This design was run with modified .lib files in place of the original ASAP7 PDK's. Gate delays, capacitances and power were changed (see the excerpt below), so these are not the results of the original ASAP7. The PDK's .lef, .gds and wire RC files are unchanged.

## src/rtl/module_func_arbiter.sv

```systemverilog
// -----------------------------------------------------------------------------
// module_func_arbiter
//
// Round-robin arbiter and sequencer for one shared add-and-decrement unit
// (result = a + b - 1). Requesters offer operands on a valid/ready handshake.
// One requester is granted at a time. Its operands are captured, the result
// is computed in a registered execute stage, and the result is returned with
// the requester ID on a single response channel that supports backpressure.
//
// Ports:
//   in_clk         rising-edge clock
//   in_rst         asynchronous active-high reset
//   in_req_valid   per-requester request valid           [NUM_REQ]
//   in_req_a       packed operand A, requester i at [i*DATA_W +: DATA_W]
//   in_req_b       packed operand B, same packing
//   out_req_ready  one-hot grant (combinational, IDLE only) [NUM_REQ]
//   out_rsp_valid  response valid (RESP state)
//   out_rsp_id     requester index of the response       [ID_W]
//   out_rsp_data   result                                 [DATA_W]
//   in_rsp_ready   consumer accepts the response
//   out_busy       high whenever the FSM is not IDLE
//   out_op_count   completed responses, wraps modulo 2^16
// -----------------------------------------------------------------------------
module module_func_arbiter #(
    parameter int NUM_REQ = 4,
    parameter int DATA_W  = 8,
    parameter int ID_W    = $clog2(NUM_REQ)
) (
    input  logic                      in_clk,
    input  logic                      in_rst,
    input  logic [NUM_REQ-1:0]        in_req_valid,
    input  logic [NUM_REQ*DATA_W-1:0] in_req_a,
    input  logic [NUM_REQ*DATA_W-1:0] in_req_b,
    output logic [NUM_REQ-1:0]        out_req_ready,
    output logic                      out_rsp_valid,
    output logic [ID_W-1:0]           out_rsp_id,
    output logic [DATA_W-1:0]         out_rsp_data,
    input  logic                      in_rsp_ready,
    output logic                      out_busy,
    output logic [15:0]               out_op_count
);

    typedef enum logic [1:0] {
        IDLE = 2'd0,
        EXEC = 2'd1,
        RESP = 2'd2
    } state_e;

    state_e            state_q, state_d;
    logic [ID_W-1:0]   rr_ptr_q, rr_ptr_d;
    logic [DATA_W-1:0] a_q, a_d;
    logic [DATA_W-1:0] b_q, b_d;
    logic [ID_W-1:0]   id_q, id_d;
    logic [DATA_W-1:0] result_q, result_d;
    logic [15:0]       op_count_q, op_count_d;

    logic              grant_found;
    logic [ID_W-1:0]   grant_idx;
    logic [ID_W-1:0]   cand_idx;
    int                cand;

    // Round-robin search: starting at rr_ptr and wrapping modulo NUM_REQ,
    // the first requester whose valid is set this cycle wins.
    always_comb begin
        grant_found = 1'b0;
        grant_idx   = '0;
        cand        = 0;
        cand_idx    = '0;
        for (int k = 0; k < NUM_REQ; k++) begin
            cand = int'(rr_ptr_q) + k;
            if (cand >= NUM_REQ) begin
                cand = cand - NUM_REQ;
            end
            cand_idx = ID_W'(cand);
            if (!grant_found && in_req_valid[cand_idx]) begin
                grant_found = 1'b1;
                grant_idx   = cand_idx;
            end
        end
    end

    // The grant is only offered in IDLE. It is also forced low while reset
    // is asserted so that every output reads 0 during reset, even with
    // requests pending.
    always_comb begin
        out_req_ready = '0;
        if (!in_rst && state_q == IDLE && grant_found) begin
            out_req_ready = NUM_REQ'(1) << grant_idx;
        end
    end

    // Next-state logic. Operands are sampled only at the grant handshake.
    // The result register drops the carry out of the add and the borrow of
    // the decrement.
    always_comb begin
        state_d    = state_q;
        rr_ptr_d   = rr_ptr_q;
        a_d        = a_q;
        b_d        = b_q;
        id_d       = id_q;
        result_d   = result_q;
        op_count_d = op_count_q;
        case (state_q)
            IDLE: begin
                if (grant_found) begin
                    a_d      = in_req_a[int'(grant_idx)*DATA_W +: DATA_W];
                    b_d      = in_req_b[int'(grant_idx)*DATA_W +: DATA_W];
                    id_d     = grant_idx;
                    rr_ptr_d = (grant_idx == ID_W'(NUM_REQ - 1)) ? '0 : grant_idx + ID_W'(1);
                    state_d  = EXEC;
                end
            end
            EXEC: begin
                result_d = a_q + b_q - DATA_W'(1);
                state_d  = RESP;
            end
            RESP: begin
                if (in_rsp_ready) begin
                    op_count_d = op_count_q + 16'd1;
                    state_d    = IDLE;
                end
            end
            default: begin
                state_d = IDLE;
            end
        endcase
    end

    // State and datapath registers. Reset discards any operation in flight.
    always_ff @(posedge in_clk or posedge in_rst) begin
        if (in_rst) begin
            state_q    <= IDLE;
            rr_ptr_q   <= '0;
            a_q        <= '0;
            b_q        <= '0;
            id_q       <= '0;
            result_q   <= '0;
            op_count_q <= '0;
        end else begin
            state_q    <= state_d;
            rr_ptr_q   <= rr_ptr_d;
            a_q        <= a_d;
            b_q        <= b_d;
            id_q       <= id_d;
            result_q   <= result_d;
            op_count_q <= op_count_d;
        end
    end

    // Response side is driven only from registers and state decode, so
    // in_rsp_ready never reaches an output combinationally.
    assign out_rsp_valid = (state_q == RESP);
    assign out_rsp_id    = id_q;
    assign out_rsp_data  = result_q;
    assign out_busy      = (state_q != IDLE);
    assign out_op_count  = op_count_q;

endmodule

```

## config.mk

```make
export PLATFORM = asap7
export DESIGN_NAME = module_func_arbiter
export DESIGN_NICKNAME = d
export VERILOG_FILES = /design/src/rtl/module_func_arbiter.sv
export SDC_FILE = /design/constraint.sdc
export NUM_CORES = 1
export LEC_CHECK = 0
export BUFFER_PORTS_ARGS = -buffer_cell BUFx3_ASAP7_75t_R
export CAP_MARGIN = 20
export CORE_MARGIN = 1.2
export CORE_UTILIZATION = 55
export CORNER = TC
export CTS_CLUSTER_SIZE = 24
export DETAILED_ROUTE_END_ITERATION = 10
export GPL_TIMING_DRIVEN = 0
export PLACE_DENSITY = 0.83
export RECOVER_POWER = 100
export SKIP_LAST_GASP = 1
export SLEW_MARGIN = 40
export SYNTH_ARGS = -nofsm -noshare
export SYNTH_HDL_FRONTEND = slang
export SYNTH_SLANG_ARGS = --single-unit
export TC_NLDM_LIB_FILES = /design/modified/asap7sc7p5t_AO_RVT_TT_nldm_211120.lib /design/modified/asap7sc7p5t_INVBUF_RVT_TT_nldm_220122.lib /design/modified/asap7sc7p5t_OA_RVT_TT_nldm_211120.lib /design/modified/asap7sc7p5t_SIMPLE_RVT_TT_nldm_211120.lib /design/modified/asap7sc7p5t_SEQ_RVT_TT_nldm_220123.lib
```

## constraint.sdc

```tcl
# times in ps, capacitances in fF
create_clock -name in_clk -period 840 [get_ports in_clk]
set_clock_uncertainty 15 [all_clocks]
set_input_delay 0 -clock in_clk [delete_from_list [all_inputs] [get_ports in_clk]]
set_output_delay 0 -clock in_clk [all_outputs]
set_load 2 [all_outputs]
```

## asap7_excerpts/config.mk

```make
# From asap7/config.mk (excerpt)
# A value set with ?= is a default, which the design's own settings replace.
export DONT_USE_CELLS          = *x1p*_ASAP7* *xp*_ASAP7*
export DONT_USE_CELLS          += SDF* ICG*
export PLACE_DENSITY ?= 0.60
export MIN_ROUTING_LAYER       ?= M2
export MIN_CLK_ROUTING_LAYER   ?= M4
export MAX_ROUTING_LAYER       ?= M7
```

## asap7_excerpts/tech.lef

```lef
# From asap7/lef/asap7_tech_1x_201209.lef (excerpt)
LAYER M2
  TYPE ROUTING ;
  DIRECTION HORIZONTAL ;
  WIDTH 0.018 ;
  PITCH 0.045 0.036 ;
END M2
LAYER M3
  TYPE ROUTING ;
  DIRECTION VERTICAL ;
  PITCH 0.036 ;
  WIDTH 0.018 ;
END M3
LAYER M4
  TYPE ROUTING ;
  DIRECTION HORIZONTAL ;
  PITCH 0.048 ;
  WIDTH 0.024 ;
END M4
LAYER M5
  TYPE ROUTING ;
  DIRECTION VERTICAL ;
  PITCH 0.048 ;
  WIDTH 0.024 ;
END M5
LAYER M6
  TYPE ROUTING ;
  DIRECTION HORIZONTAL ;
  PITCH 0.064 ;
  WIDTH 0.032 ;
END M6
LAYER M7
  TYPE ROUTING ;
  DIRECTION VERTICAL ;
  PITCH 0.064 ;
  WIDTH 0.032 ;
  TYPE ROUTING ;
  DIRECTION VERTICAL ;
END M7
# From asap7/lef/asap7sc7p5t_28_R_1x_220121a.lef (excerpt)
SITE asap7sc7p5t
  CLASS CORE ;
  SIZE 0.054 BY 0.270 ;
END asap7sc7p5t
```

## asap7_excerpts/setRC.tcl

```tcl
# From asap7/setRC.tcl (excerpt)
# kohm/um and fF/um, for estimates until the routed wires are extracted.
set_layer_rc -layer M2 -resistance 4.62311E-02 -capacitance 1.84542E-01
set_layer_rc -layer M3 -resistance 3.63251E-02 -capacitance 1.53955E-01
set_layer_rc -layer M4 -resistance 2.03083E-02 -capacitance 1.89434E-01
set_layer_rc -layer M5 -resistance 1.93005E-02 -capacitance 1.71593E-01
set_layer_rc -layer M6 -resistance 1.18619E-02 -capacitance 1.76146E-01
set_layer_rc -layer M7 -resistance 1.25311E-02 -capacitance 1.47030E-01
set_wire_rc -signal -resistance 3.23151E-02 -capacitance 1.73323E-01
set_wire_rc -clock -resistance 5.13971E-02 -capacitance 1.44549E-01
```

## asap7_excerpts/modified/cells.lib

```liberty
/* Modified .lib (not the original ASAP7 values) */
/* An excerpt, not the whole library; the values are the modified ones that the flow read. It holds,
   for a selection of cell families, the type with the most total area after synthesis (run 1). Some
   cells of the worst setup path after synthesis (run 1) are included. Delay tables are given for
   some arcs of that path, cut to the rows and columns near its slews and loads. Where several
   tables fit an arc's edges, the slowest sets its delay; tables that set no delay on this path are
   left out. Further tables are examples, with their first few index points only. Units and nominal
   conditions, the same in each file, are given once. Everything else is left out. */
/* /design/modified/asap7sc7p5t_AO_RVT_TT_nldm_211120.lib (modified) */
library (asap7sc7p5t_AO_RVT_TT_nldm_211120) {
  delay_model : table_lookup;
  capacitive_load_unit (1,ff);
  leakage_power_unit : "1pW";
  time_unit : "1ps";
  voltage_unit : "1V";
  input_threshold_pct_fall : 50;
  input_threshold_pct_rise : 50;
  nom_voltage : 0.7;
  output_threshold_pct_fall : 50;
  output_threshold_pct_rise : 50;
  slew_lower_threshold_pct_fall : 10;
  slew_lower_threshold_pct_rise : 10;
  slew_upper_threshold_pct_fall : 90;
  slew_upper_threshold_pct_rise : 90;
  lu_table_template (delay_template_7x7_x1) {
    variable_1 : input_net_transition;
    variable_2 : total_output_net_capacitance;
  }
  power_lut_template (power_template_7x7_x1) {
    variable_1 : input_transition_time;
    variable_2 : total_output_net_capacitance;
  }
  cell (AO211x2_ASAP7_75t_R) {
    area : 0.23328;
    leakage_power () {
      value : 131.435;
    }
    pin (Y) {
      direction : output;
      function : "(A1 * A2) + (B) + (C)";
      max_capacitance : 92.16;
      internal_power () {
        related_pin : "C";
        when : "(!A1 * !A2 * !B)";
        rise_power (power_template_7x7_x1) {
          index_1 ("5, 10, 20");
          index_2 ("1.44, 2.88, 5.76");
          values ( \
            "0.103629, 0.109123, 0.115064", \
            "0.0985603, 0.103902, 0.109769", \
            "0.0917741, 0.0954567, 0.100734" \
          );
        }
      }
    }
    pin (A1) {
      direction : input;
      capacitance : 0.796094;
    }
    pin (A2) {
      direction : input;
      capacitance : 0.750103;
    }
    pin (B) {
      direction : input;
      capacitance : 0.721718;
    }
    pin (C) {
      direction : input;
      capacitance : 0.756685;
    }
  }
  cell (AOI21x1_ASAP7_75t_R) {
    area : 0.11664;
    pin (Y) {
      direction : output;
      function : "(!A1 * !B) + (!A2 * !B)";
      max_capacitance : 23.04;
      timing () {
        related_pin : "B";
        timing_sense : negative_unate;
        timing_type : combinational;
        when : "(A1 * !A2)";
        cell_rise (delay_template_7x7_x1) {
          index_1 ("10, 20, 40");
          index_2 ("1.44, 2.88");
          values ( \
            "21.1683, 29.393", \
            "25.8093, 33.9396", \
            "33.5409, 43.3251" \
          );
        }
      }
    }
    pin (A1) {
      direction : input;
      capacitance : 0.979018;
    }
    pin (A2) {
      direction : input;
      capacitance : 0.847694;
    }
    pin (B) {
      direction : input;
      capacitance : 0.998246;
    }
  }
}
/* /design/modified/asap7sc7p5t_INVBUF_RVT_TT_nldm_220122.lib (modified) */
library (asap7sc7p5t_INVBUF_RVT_TT_nldm_211120) {
  lu_table_template (delay_template_7x7_x1) {
    variable_1 : input_net_transition;
    variable_2 : total_output_net_capacitance;
  }
  cell (BUFx2_ASAP7_75t_R) {
    area : 0.0729;
    leakage_power () {
      value : 143.247;
    }
    pin (Y) {
      direction : output;
      function : "A";
      max_capacitance : 92.16;
    }
    pin (A) {
      direction : input;
      capacitance : 0.486194;
    }
  }
  cell (BUFx6f_ASAP7_75t_R) {
    area : 0.1458;
    pin (Y) {
      direction : output;
      function : "A";
      max_capacitance : 184.32;
      timing () {
        related_pin : "A";
        timing_sense : positive_unate;
        timing_type : combinational;
        cell_fall (delay_template_7x7_x1) {
          index_1 ("5, 10, 20, 40");
          index_2 ("2.88, 5.76, 11.52");
          values ( \
            "31.2359, 35.6655, 43.0723", \
            "34.841, 39.2743, 46.6961", \
            "41.883, 46.2534, 53.676", \
            "53.7292, 58.3165, 65.997" \
          );
        }
      }
    }
    pin (A) {
      direction : input;
      capacitance : 1.09461;
    }
  }
  cell (INVx1_ASAP7_75t_R) {
    area : 0.04374;
    leakage_power () {
      value : 49.1124;
    }
    pin (Y) {
      direction : output;
      function : "!A";
      max_capacitance : 46.08;
      timing () {
        related_pin : "A";
        timing_sense : negative_unate;
        timing_type : combinational;
        cell_rise (delay_template_7x7_x1) {
          index_1 ("5, 10");
          index_2 ("0.72, 1.44, 2.88");
          values ( \
            "10.0154, 14.2698, 22.5845", \
            "12.6141, 16.8431, 25.1037" \
          );
        }
      }
    }
    pin (A) {
      direction : input;
      capacitance : 0.446348;
    }
  }
}
/* /design/modified/asap7sc7p5t_OA_RVT_TT_nldm_211120.lib (modified) */
library (asap7sc7p5t_OA_RVT_TT_nldm_211120) {
  lu_table_template (delay_template_7x7_x1) {
    variable_1 : input_net_transition;
    variable_2 : total_output_net_capacitance;
  }
  power_lut_template (power_template_7x7_x1) {
    variable_1 : input_transition_time;
    variable_2 : total_output_net_capacitance;
  }
  cell (OA211x2_ASAP7_75t_R) {
    area : 0.11664;
    leakage_power () {
      value : 160.03;
    }
    pin (Y) {
      direction : output;
      function : "(A1 * B * C) + (A2 * B * C)";
      max_capacitance : 92.16;
      internal_power () {
        related_pin : "C";
        when : "(!A1 * A2 * B)";
        rise_power (power_template_7x7_x1) {
          index_1 ("5, 10, 20");
          index_2 ("1.44, 2.88");
          values ( \
            "0.131365, 0.13568", \
            "0.129989, 0.134401", \
            "0.129009, 0.133083" \
          );
        }
      }
    }
    pin (A1) {
      direction : input;
      capacitance : 0.395355;
    }
    pin (A2) {
      direction : input;
      capacitance : 0.418695;
    }
    pin (B) {
      direction : input;
      capacitance : 0.318988;
    }
    pin (C) {
      direction : input;
      capacitance : 0.327608;
    }
  }
  cell (OA221x2_ASAP7_75t_R) {
    area : 0.23328;
    pin (Y) {
      direction : output;
      function : "(A1 * B1 * C) + (A1 * B2 * C) + (A2 * B1 * C) + (A2 * B2 * C)";
      max_capacitance : 92.16;
      timing () {
        related_pin : "B2";
        timing_sense : positive_unate;
        timing_type : combinational;
        when : "(A1 * !A2 * !B1 * C)";
        cell_fall (delay_template_7x7_x1) {
          index_1 ("10, 20");
          index_2 ("1.44, 2.88, 5.76");
          values ( \
            "66.9016, 74.8182, 87.4905", \
            "72.6707, 80.5662, 93.2232" \
          );
        }
      }
    }
    pin (A1) {
      direction : input;
      capacitance : 0.701504;
    }
    pin (A2) {
      direction : input;
      capacitance : 0.751767;
    }
    pin (B1) {
      direction : input;
      capacitance : 0.686551;
    }
    pin (B2) {
      direction : input;
      capacitance : 0.73917;
    }
    pin (C) {
      direction : input;
      capacitance : 0.72748;
    }
  }
}
/* /design/modified/asap7sc7p5t_SIMPLE_RVT_TT_nldm_211120.lib (modified) */
library (asap7sc7p5t_SIMPLE_RVT_TT_nldm_211120) {
  lu_table_template (delay_template_7x7_x1) {
    variable_1 : input_net_transition;
    variable_2 : total_output_net_capacitance;
  }
  cell (AND2x2_ASAP7_75t_R) {
    area : 0.08748;
    leakage_power () {
      value : 151.284;
    }
    pin (Y) {
      direction : output;
      function : "(A * B)";
      max_capacitance : 92.16;
      timing () {
        related_pin : "A";
        timing_sense : positive_unate;
        timing_type : combinational;
        cell_rise (delay_template_7x7_x1) {
          index_1 ("5, 10");
          index_2 ("1.44, 2.88, 5.76");
          values ( \
            "27.4702, 32.5357, 41.3365", \
            "29.1826, 34.2328, 43.0675" \
          );
        }
      }
    }
    pin (A) {
      direction : input;
      capacitance : 0.434993;
    }
    pin (B) {
      direction : input;
      capacitance : 0.47369;
    }
  }
  cell (FAx1_ASAP7_75t_R) {
    area : 0.20412;
    leakage_power () {
      value : 152.776;
    }
    pin (CON) {
      direction : output;
      function : "(!A * !B) + (!A * !CI) + (!B * !CI)";
      max_capacitance : 46.08;
      timing () {
        related_pin : "CI";
        timing_sense : negative_unate;
        timing_type : combinational;
        when : "(A * !B)";
        cell_fall (delay_template_7x7_x1) {
          index_1 ("20, 40, 80, 160");
          index_2 ("2.88, 5.76");
          values ( \
            "51.0211, 77.6685", \
            "61.4437, 88.4127", \
            "80.5863, 110.417", \
            "105.593, 146.051" \
          );
        }
      }
    }
    pin (SN) {
      direction : output;
      function : "(A * B * !CI) + (A * !B * CI) + (!A * B * CI) + (!A * !B * !CI)";
      max_capacitance : 46.08;
    }
    pin (A) {
      direction : input;
      capacitance : 1.46157;
    }
    pin (B) {
      direction : input;
      capacitance : 1.59737;
    }
    pin (CI) {
      direction : input;
      capacitance : 1.19557;
    }
  }
  cell (NAND2x1_ASAP7_75t_R) {
    area : 0.08748;
    leakage_power () {
      value : 114.957;
    }
    pin (Y) {
      direction : output;
      function : "(!A) + (!B)";
      max_capacitance : 46.08;
      timing () {
        related_pin : "A";
        timing_sense : negative_unate;
        timing_type : combinational;
        cell_rise (delay_template_7x7_x1) {
          index_1 ("5, 10");
          index_2 ("0.72, 1.44");
          values ( \
            "14.1129, 18.1442", \
            "16.4458, 20.6094" \
          );
        }
      }
    }
    pin (A) {
      direction : input;
      capacitance : 0.653521;
    }
    pin (B) {
      direction : input;
      capacitance : 0.653618;
    }
  }
  cell (NOR2x1_ASAP7_75t_R) {
    area : 0.08748;
    leakage_power () {
      value : 66.4709;
    }
    pin (Y) {
      direction : output;
      function : "(!A * !B)";
      max_capacitance : 46.08;
    }
    pin (A) {
      direction : input;
      capacitance : 0.670911;
    }
    pin (B) {
      direction : input;
      capacitance : 0.681511;
    }
  }
  cell (NOR3x1_ASAP7_75t_R) {
    area : 0.16038;
    pin (Y) {
      direction : output;
      function : "(!A * !B * !C)";
      max_capacitance : 46.08;
      timing () {
        related_pin : "A";
        timing_sense : negative_unate;
        timing_type : combinational;
        cell_rise (delay_template_7x7_x1) {
          index_1 ("10, 20, 40, 80");
          index_2 ("0.72, 1.44, 2.88");
          values ( \
            "16.8162, 21.7291, 30.9459", \
            "20.651, 26.301, 35.5571", \
            "25.8034, 32.8226, 44.6277", \
            "31.8398, 41.4387, 56.8365" \
          );
        }
      }
    }
    pin (A) {
      direction : input;
      capacitance : 0.881613;
    }
    pin (B) {
      direction : input;
      capacitance : 0.856401;
    }
    pin (C) {
      direction : input;
      capacitance : 0.827584;
    }
  }
  cell (OR3x1_ASAP7_75t_R) {
    area : 0.08748;
    leakage_power () {
      value : 73.102;
    }
    pin (Y) {
      direction : output;
      function : "(A) + (B) + (C)";
      max_capacitance : 46.08;
      timing () {
        related_pin : "C";
        timing_sense : positive_unate;
        timing_type : combinational;
        cell_fall (delay_template_7x7_x1) {
          index_1 ("10, 20, 40");
          index_2 ("0.72, 1.44");
          values ( \
            "30.8184, 34.631", \
            "33.0323, 36.8396", \
            "36.9414, 40.7863" \
          );
        }
      }
    }
    pin (A) {
      direction : input;
      capacitance : 0.514613;
    }
    pin (B) {
      direction : input;
      capacitance : 0.481164;
    }
    pin (C) {
      direction : input;
      capacitance : 0.481413;
    }
  }
  cell (TIEHIx1_ASAP7_75t_R) {
    area : 0.04374;
    leakage_power () {
      value : 0.780381;
    }
    pin (H) {
      direction : output;
      function : "1";
    }
  }
  cell (XNOR2x2_ASAP7_75t_R) {
    area : 0.16038;
    leakage_power () {
      value : 234.172;
    }
    pin (Y) {
      direction : output;
      function : "(A * B) + (!A * !B)";
      max_capacitance : 92.16;
    }
    pin (A) {
      direction : input;
      capacitance : 0.924022;
    }
    pin (B) {
      direction : input;
      capacitance : 0.893331;
    }
  }
  cell (XOR2x2_ASAP7_75t_R) {
    area : 0.16038;
    pin (Y) {
      direction : output;
      function : "(A * !B) + (!A * B)";
      max_capacitance : 92.16;
      timing () {
        related_pin : "A";
        timing_sense : positive_unate;
        timing_type : combinational;
        when : "!B";
        cell_fall (delay_template_7x7_x1) {
          index_1 ("40, 80");
          index_2 ("1.44, 2.88, 5.76");
          values ( \
            "43.2555, 47.4486, 54.3237", \
            "54.8525, 59.2492, 66.3347" \
          );
        }
      }
    }
    pin (A) {
      direction : input;
      capacitance : 0.874795;
    }
    pin (B) {
      direction : input;
      capacitance : 0.923429;
    }
  }
}
/* /design/modified/asap7sc7p5t_SEQ_RVT_TT_nldm_220123.lib (modified) */
library (asap7sc7p5t_SEQ_RVT_TT_nldm_220123) {
  lu_table_template (delay_template_7x7) {
    variable_1 : input_net_transition;
    variable_2 : total_output_net_capacitance;
  }
  power_lut_template (passive_power_template_7x1) {
    variable_1 : input_transition_time;
  }
  cell (DFFASRHQNx1_ASAP7_75t_R) {
    area : 0.37908;
    leakage_power () {
      value : 236.615;
    }
    pin (QN) {
      direction : output;
      function : "IQN";
      max_capacitance : 46.08;
      timing () {
        related_pin : "CLK";
        timing_sense : non_unate;
        timing_type : rising_edge;
        cell_fall (delay_template_7x7) {
          index_1 ("5, 10");
          index_2 ("1.44, 2.88");
          values ( \
            "95.9194, 110.907", \
            "98.7655, 113.76" \
          );
        }
      }
    }
    pin (CLK) {
      direction : input;
      capacitance : 0.407351;
      internal_power () {
        when : "(!D * !RESETN * !SETN * !QN)";
        rise_power (passive_power_template_7x1) {
          index_1 ("5, 10, 20");
          values ( \
            "0.18691, 0.184876, 0.18146" \
          );
        }
      }
    }
    pin (D) {
      direction : input;
      capacitance : 0.494278;
    }
    pin (RESETN) {
      direction : input;
      capacitance : 0.651015;
    }
    pin (SETN) {
      direction : input;
      capacitance : 0.949916;
    }
    ff (IQN,IQNN) {
      clear : "!SETN";
      clocked_on : "CLK";
      next_state : "!D";
      preset : "!RESETN";
    }
  }
}
```

The following results are with the modified .lib, not the original.
## After elaboration in Yosys (flattened, before gate mapping)

Cells that the tools add are included.

| storage, ports and cells | value |
|---|---|
| memory bits (read-only) | 0 |
| output and inout bits | 32 |
| memory bits (writable) | 0 |
| register bits after elaboration | 46 |
| bits in latches | 0 |
| memories kept | 0 |

| operators by class | value |
|---|---|
| div/mod/pow operators | 0 |
| multiply operators | 0 |
| shifts and indexed selects | 3 |
| magnitude comparators | 8 |
| reduce and logical (&&, ||, !) cells | 14 |
| mux-type cells | 25 |
| add/sub/neg operators | 11 |
| bitwise operators | 0 |
| equality and inequality tests | 5 |

Operators by type and width:

| operator | count |
|---|---|
| 32-bit by 6-bit indexed part select with 8-bit output | 2 |
| 2-bit two-way mux | 11 |
| 16-bit by 1-bit adder with 16-bit output (second input constant) | 1 |
| 2-bit by 3-bit < comparator with 1-bit output (second input constant) | 4 |
| 3-bit >= comparator (second input constant) | 3 |
| 8-bit adder | 1 |
| 1-bit binary-select mux with 2-bit select | 4 |
| 1-bit two-way mux | 8 |
| 2-bit by 1-bit subtractor with 2-bit output (second input constant) | 4 |
| 8-bit by 1-bit subtractor with 8-bit output (second input constant) | 1 |
| 2-bit by 2-bit adder with 3-bit output (second input constant) | 2 |
| 2-bit case mux with 3 select lines | 1 |
| 2-bit AND reduction | 3 |
| 1-bit logical AND | 5 |
| 2-bit equality test (second input constant) | 2 |
| 1-bit zero test | 4 |
| 4-bit two-way mux | 1 |
| 1-bit by 2-bit left shift with 4-bit output (first input constant) | 1 |
| 2-bit by 1-bit adder with 3-bit output (second input constant) | 1 |
| 2-bit by 3-bit >= comparator with 1-bit output (second input constant) | 1 |
| 2-bit by 1-bit adder with 2-bit output (second input constant) | 1 |
| 2-bit by 1-bit equality test with 1-bit output (second input constant) | 1 |
| 2-bit zero test | 1 |
| 2-bit by 1-bit inequality test with 1-bit output (second input constant) | 1 |
| other kinds (2) | 2 |

## Longest topological paths before layout

Gate-level depths: netlist (run 1).

| logic depth | value |
|---|---|
| depth in word-level cells | 16 |
| gate-level depth with buffers | 10 |

## Worst setup path after synthesis (run 1)

Ideal clock, no wire load.

| path | value |
|---|---|
| kind | register to register |
| from | reg b_q[1] |
| to | reg result_q[7] (netlist: out_rsp_data[7]) |
| stages on the path, launching flop included | 11 |
| clock period less this slack | 668.9 ps |
| required time | 779.3 ps |
| path slack | 171.1 ps |
| arrival time | 608.2 ps |
| cell sequence | DFFASRHQNx1 -> XOR2x2 -> AOI21x1 -> FAx1 -> AO22x1 -> OA211x2 -> OR3x1 -> BUFx6f -> OA221x2 -> NOR3x1 -> OA31x2 |

| on the way | value |
|---|---|
| cells in the longest elaborated chain, start to end | 2 |

RTL lines:

| item | RTL line | RTL |
|---|---|---|
| from (decl) | 52 | `logic [DATA_W-1:0] b_q, b_d;` |
| from (signal assigned) | 135 | `b_q <= '0;` |
| from (signal assigned) | 143 | `b_q <= b_d;` |
| 8-bit adder | 114 | `result_d = a_q + b_q - DATA_W'(1);` |
| 8-bit by 1-bit subtractor with 8-bit output | 114 |  |
| to (signal assigned) | 145 | `result_q <= result_d;` |
| to (decl) | 54 | `logic [DATA_W-1:0] result_q, result_d;` |

Every way passes these cells.
A chain may end at the register's enable or synchronous reset.

## Worst setup path in the final report (run 1)

Same ends and word-level chain as after synthesis.

## Cells and area after synthesis (run 1), for the excerpt's cell types

Instances and area:

| cell | count | area of all instances (µm²) |
|---|---|---|
| DFFASRHQNx1 | 46 | 17.438 |
| AO211x2 | 32 | 7.465 |
| OA211x2 | 34 | 3.966 |
| XNOR2x2 | 22 | 3.528 |
| NOR2x1 | 21 | 1.837 |
| INVx1 | 34 | 1.487 |
| BUFx2 | 18 | 1.312 |
| AND2x2 | 10 | 0.875 |
| XOR2x2 | 5 | 0.802 |
| FAx1 | 3 | 0.612 |
| NAND2x1 | 7 | 0.612 |
| AOI21x1 | 5 | 0.583 |
| OR3x1 | 6 | 0.525 |
| NOR3x1 | 2 | 0.321 |
| BUFx6f | 2 | 0.292 |
| OA221x2 | 1 | 0.233 |
| TIEHIx1 | 1 | 0.044 |
| other types (14) | 69 | 9.127 |
| all cells | 318 | 51.059 |

## Worst setup path after synthesis (run 1), arc by arc

Ideal clock, no wire load.

| start of the path | value |
|---|---|
| kind | register to register |
| launch clock arrival | 0.0 ps |

Arc by arc:

| cell | arc | edges | input slew (ps) | load capacitance (fF) | arc delay (ps) |
|---|---|---|---|---|---|
| DFFASRHQNx1 | CLK -> QN | rise -> fall | 0.0 | 2.18 | 100.7 |
| XOR2x2 | A -> Y | fall -> fall | 54.6 | 1.48 | 47.6 |
| AOI21x1 | B -> Y | fall -> rise | 15.1 | 2.02 | 26.8 |
| FAx1 | CI -> CON | rise -> fall | 47.4 | 3.13 | 67.4 |
| AO22x1 | B2 -> Y | fall -> fall | 90.2 | 0.32 | 61.5 |
| OA211x2 | C -> Y | fall -> fall | 15.8 | 0.48 | 76.3 |
| OR3x1 | C -> Y | fall -> fall | 26.6 | 1.09 | 36.3 |
| BUFx6f | A -> Y | fall -> fall | 15.7 | 2.19 | 37.8 |
| OA221x2 | B2 -> Y | fall -> fall | 14.3 | 1.33 | 68.8 |
| NOR3x1 | A -> Y | fall -> rise | 28.3 | 0.86 | 24.0 |
| OA31x2 | A3 -> Y | rise -> rise | 32.2 | 0.49 | 61.0 |

| at the end point | value |
|---|---|
| arrival time | 608.2 ps |
| required time | 779.3 ps |
| path slack | 171.1 ps |

The following results are with the modified .lib, not the original.
==> results of run 1 <==
==> cell families after synthesis <==
| group | after synthesis | share of synthesized area [%] |
|---|---|---|
| and+or+nand+nor | 64 | 11.7 |
| adders and majority gates | 4 | 1.46 |
| buffers and inverters | 58 | 6.74 |
| AOI/OAI and AO/OA | 118 | 37.4 |
| other | 1 | 0.0857 |
| xor gates and xnor gates | 27 | 8.48 |
| DFF | 46 | 34.2 |
==> sequential cells by signal, indices dropped and copies added, names as in the netlist <==
register / flops
a_q: 8
b_q: 8
out_op_count: 16
out_rsp_data: 8
out_rsp_id: 2
rr_ptr_q: 2
state_q: 2
==> timing repair <==
item                                    4_1_cts  5_1_grt
endpoints found under the setup margin        0        0
endpoints found under the hold margin        76        0
hold buffers                                105        0
==> per-stage QoR <==
stage / utilization [%] / total power [uW] / worst slack (ps) / cells
2_1_floorplan: - / 316 / 171 / 363
3_3_place_gp: 70.8 / 357 / 150 / 534
3_5_place_dp: 71.3 / 362 / 146 / 536
4_1_cts: 80.4 / 407 / 127 / 648
5_1_grt: 79.3 / 424 / 90.3 / 648
6_report: 79.3 / 405 / 113 / 648
==> final timing paths <==
| check | from | end | depth (start not counted) |
|---|---|---|---|
| worst min register to register | out_rsp_data[2] | out_rsp_data[2] | 1 |
| worst max register to register | b_q[1] | out_rsp_data[7] | 10 |
| worst min-delay path | in_rst | out_op_count[14] | 6 |
| max in group asynchronous | in_rst | b_q[4] | 8 |
| min in group in_clk | in_req_a[30] | a_q[6] | 5 |
| worst max-delay path | b_q[1] | out_rsp_data[7] | 10 |
==> cells in the mapped netlist, drive strengths merged <==
library cell  number  area, sq um
DFFASRHQN         46         17.4
INV               34         1.49
OA211             34         3.97
AO211             32         7.46
BUF               24         1.95
XNOR2             22         3.53
NOR2              21         1.84
AO31              16         3.73
AO21              12         1.05
AND2              11         1.05
AND3              10        0.875
OA21              10         1.02
NAND2              7        0.612
OR3                6        0.525
AOI21              5        0.583
OAI21              5        0.583
XOR2               5        0.802
FA                 3        0.612
OR4                3        0.306
OR5                3        0.350
NOR3               2        0.321
AO22               1        0.131
AO32               1        0.117
MAJ                1        0.131
OA221              1        0.233
OA31               1        0.219
OR2                1       0.0875
TIEHI              1       0.0437
==> critical path: stages (launching register included) <==
cell	delay [ps]
DFFASRHQNx1	141
XOR2x2	51
AOI21x1	28
FAx1	73
AO22x1	64
OA211x2	77
OR3x1	34
BUFx2	45
OA221x2	77
NOR3x1	25
OA31x2	63
==> power by group through the flow <==
stage | Clock [uW] | Sequential (uW) | Combinational (uW)
global route | 24.9 | 101 | 299
CTS | 22.9 | 98.6 | 285
detailed placement | 0 | 100 | 262
global placement | 0 | 99.3 | 258
floorplan | 0 | 95.6 | 220
finish | 22.7 | 98.8 | 284
==> cell type report <==
| class | instances | area [sq um] | area share [%] |
|---|---|---|---|
| Buffer | 24 | 1.85 | 2.58 |
| Clock buffer | 5 | 0.365 | 0.509 |
| Clock inverter | 2 | 0.146 | 0.204 |
| Inverter | 34 | 1.49 | 2.08 |
| Multi-Input combinational cell | 213 | 30.1 | 42.1 |
| Sequential cell | 46 | 17.4 | 24.3 |
| Tap cell | 70 | 2.04 | 2.85 |
| Tie cell | 46 | 2.01 | 2.81 |
| Timing Repair Buffer | 208 | 16.2 | 22.6 |
==> per-layer routing <==
| metal | part of all wire [%] | wire length, um |
|---|---|---|
| M2 | 32 | 412 |
| M3 | 50 | 651 |
| M4 | 13 | 173 |
| M5 | 4.5 | 58 |
| M6 | 0 | 0 |
| M7 | 0 | 0 |
==> reports/metrics.yaml, run 1 <==
sta:
  setup_viol: 0
  hold_viol_final: 0
  rsz0062_at_grt: "false"
  drv_slew: 0
  worst_pin_slew_ps: 157
  fin_tns_setup_ps: 0
  finalCritPeriodShare_pct: 86.5
  fin_crit_ps: 727
  max_slew_margin_pct: 51.0
  whs_ps: 18.2
  fmax_mhz: 1380
global_route:
  grt_pass1_vias: 4120
  use_m2_pct: 20.5
  grt_usage_pct: 10.7
  grtUsagem3_pct: 23.3
  grt_pass1_wl_um: 2060
  grt_overflow: 0
  use_m4_pct: 4.84
  grt_max_degree: 22
  top_usage_layer: "M3"
final_layout:
  layout_commonest_cell: "BUFx2"
  nets: 652
  diodes: 0
  syn_to_final_growth_pct: 40.3
  stdcell_area_sq_um: 71.6
  most-common-layout-cells: "BUFx2, BUFx3, DFFASRHQNx1, TIEHIx1, INVx1"
  drive_gt1_share_pct: 64.4
  num-fill-cells: 371
detailed_routing:
  drt-initial-drc-count: 95
  vias: 4229
  avgViaCountPerCell: 6.53
  routed_wl_um: 1290
  first_pass_iters: 4
  antenna_left: 0
  wl_per_cell_um: 2.00
  drc_errors: 0
placement:
  postPlaceCellArea_sq_um: 64.4
  hpwl_um: 861
  numPortBuffers: 101
  globalplace.congestion: 0.536
cts:
  cts_resized: 0
  clockBufferDepth: 2
  cts_sinks: 46
  clockRootBuffer: "BUFx2"
  clk_latency_ps: 113
  post-cts-setup-buffers: 0
  cts_buffers: 5
  htreeDepth: 2
  cts_tree: "built"
  path_clk_slew_ps: 74
synth:
  yosysSeqAreaShare_pct: 34.2
  ys_types: 31
  syn_avg_cell_area_sq_um: 0.161
  ys_ff_latch: 46
  syn_area_sq_um: 51.1
  yosysWarnings: 1
  synthCells: 318
critical_path:
  end_kind: "register"
  critPathLaunchType: "register"
  worst-r2r-setup-slack_ps: 113
  crit_path_max_fanout: 5
  crit_required_ps: 906
  path_class: "reg -> reg"
  arrival_ps: 793
pwr:
  p_switching_uw: 191
  pwr-share-comb_pct: 70.0
  power_frac_clock_pct: 5.6
  powerDensity_nw_per_um2: 5660
  p_leak_uw: 0.0456
  swShare_pct: 47.1
  pwr-share-seq_pct: 24.4
  power.internal_uw: 214
  vdd_drop_max_v: 0.00222
run:
  cap_viol_max_count: 0
worst_hold_path:
  hold_path.class: "in -> async"
floorplan:
  dieArea_sq_um: 145
  die_w_um: 12.0
  start_util_pct: 56.5
  die_h_um: 12.0
  core_area_sq_um: 90.3
  rows: 35
  io_pins: 103
run_status:
  outcome: "finished, final reports clean"
(Power assumes the default switching activity.)
==> inputs of run 2 (changes only) <==
CORE_UTILIZATION = 56   (was 55)
CTS_BUF_LIST = BUFx2_ASAP7_75t_R   (was not set)
PLACE_DENSITY = 0.84   (was 0.83)
The following results are with the modified .lib, not the original.
==> run 2 against run 1 <==
First-iteration DRC count grew 5.3%. Final area grew 0.31%. Sequential share of layout area shrank 0.074 points. Sequential cell count is the same. Final cell count shrank 0.15%. Sequential power is essentially flat. Count of clock-buffer cells in the layout is the same. Total power grew 1.2%. Fmax shrank 0.53%. Core utilization grew 3.0 points. Critical path depth is the same. Critical path type unchanged.
==> reports/metrics.yaml, run 2 (synthesis gave the netlist of run 1 again) <==
run_status:
  outcome: "finished, final reports clean"
pwr:
  powerDensity_nw_per_um2: 5710
  p_leak_uw: 0.0457
  vdd_drop_max_v: 0.00199
detailed_routing:
  first_pass_iters: 2
  wl_m3_um: 714
  routed_wl_um: 1390
  avgViaCountPerCell: 6.84
  antenna_left: 0
  drt-m2-wl_um: 416
  wl_per_cell_um: 2.15
  drc_errors: 0
  drt-initial-drc-count: 100
  vias: 4427
  wl_m4_um: 204
worst_hold_path:
  hold_path.class: "in -> reg"
  min-delay-start: "in_req_a[28]"
  holdPathStages: 5
final_layout:
  largest_register_ff_count: 16
  most-common-layout-cells: "BUFx2, BUFx3, DFFASRHQNx1, TIEHIx1, INVx1"
  nets: 652
  diodes: 0
  stdcell_area_sq_um: 71.9
  layout_commonest_cell: "BUFx2"
  drive_gt1_share_pct: 64.4
  syn_to_final_growth_pct: 40.7
sta:
  fin_tns_setup_ps: 0
  hold_viol_final: 0
  fin_crit_ps: 731
  setup_viol: 0
  rsz0062_at_grt: "false"
  drv_slew: 0
  fmax_mhz: 1370
  finalCritPeriodShare_pct: 87.0
  max_slew_margin_pct: 42.8
  worst_pin_slew_ps: 183
critical_path:
  slowest_delay_ps: 138
  critPathCapture: "out_rsp_data[7]"
  cp_slowest_cell: "DFFASRHQNx1"
  cp_top_family: "compound AO/OA/AOI/OAI gates"
  crit_buf_inv: 1
  r2r_end: "out_rsp_data[7]"
  path_class: "reg -> reg"
  crit_path_max_fanout: 5
  worst-r2r-setup-slack_ps: 109
  critPathLaunchType: "register"
  end_kind: "register"
  r2r-start: "b_q[1]"
  reg2reg_depth: 10
  path_cells: "XOR2x2 -> AOI21x1 -> FAx1 -> AO22x1 -> OA211x2 -> OR3x1 -> BUFx2 -> OA221x2 -> NOR3x1 -> OA31x2"
  crit_required_ps: 907
  startpoint: "b_q[1]"
  crit_cells: 10
  arrival_ps: 797
cts:
  cts_tree: "built"
  cts_resized: 0
  htreeDepth: 2
  clk_latency_ps: 118
  cts_hold_buf: 105
  clockRootBuffer: "BUFx2"
  post-cts-setup-buffers: 0
  cts_buffers: 5
  path_clk_slew_ps: 82
  cts_sinks: 46
  clockBufferDepth: 2
floorplan:
  die_h_um: 11.9
  core_area_sq_um: 87.2
  rows: 34
  dieArea_sq_um: 143
  start_util_pct: 58.5
  io_pins: 103
  die_w_um: 11.9
placement:
  numPortBuffers: 101
  globalplace.congestion: 0.556
  hpwl_um: 888
  postPlaceCellArea_sq_um: 64.4
global_route:
  grt_overflow: 0
  grt_usage_pct: 12.2
  grt_pass1_vias: 4165
  grt_pass1_wl_um: 2190
  grt_max_degree: 24
run:
  cap_viol_max_count: 0
-- run 2: cell types whose count changed in the layout (fill, tap and decap cells not counted) --
cell          previous run  this run
CKINVDCx5p33             0         1
INVx5                    1         0
INVx2                    0         1
-- run 2: worst min path at each step --
stage / end / slack (ps)
after floorplan: state_q[1] / -10
after global placement: state_q[1] / 25
after detailed placement: out_op_count[13] / -6
after CTS: out_op_count[13] / 6
after global routing: a_q[7] / 15
final: a_q[4] / 18
-- run 2: cell type report --
class                   count  area (sq um)
plain buffers              24          1.85
multi-input cells         213          30.1
tie cells                  46          2.01
clock inverters             3         0.423
fillers                   356          15.4
repair buffers            208          16.2
well taps                  68          1.98
clock buffers               5         0.365
inverters                  34          1.49
flip-flops and latches     46          17.4
-- run 2: routing by layer --
metal | global-route usage [%] | vias up | part of all wire (%)
M1 | - | 1602 | -
M2 | 23.5 | 2374 | 30
M3 | 27.0 | 400 | 51
M4 | 5.18 | 51 | 15
M5 | 3.52 | 0 | 4.0
M6 | 0 | 0 | 0
M7 | 0 | - | 0
-- run 2: tightest hold or removal path: stages --
cell	delay, ps
BUFx3	27
OA211x2	71
AO211x2	33
AO31x2	30
BUFx2	36
-- run 2: stage by stage --
step                std cells  total power, uW  util (%)  hold WS [ps]  setup slack, ps
global placement          532              356      73.2          24.8              156
global route              647              429      82.4          14.8             90.5
finish                    647              410      82.4          18.3              109
CTS                       647              408      83.5          5.83              131
floorplan                 363              316         -         -9.84              171
detailed placement        534              363      73.8         -6.20              147
-- run 2: report_power, final --
group | switching (uW) | internal [uW] | leakage (uW)
logic | 150 | 137 | 0.0384
clock network | 19.4 | 4.97 | 0.000568
registers | 25.6 | 73.1 | 0.00672
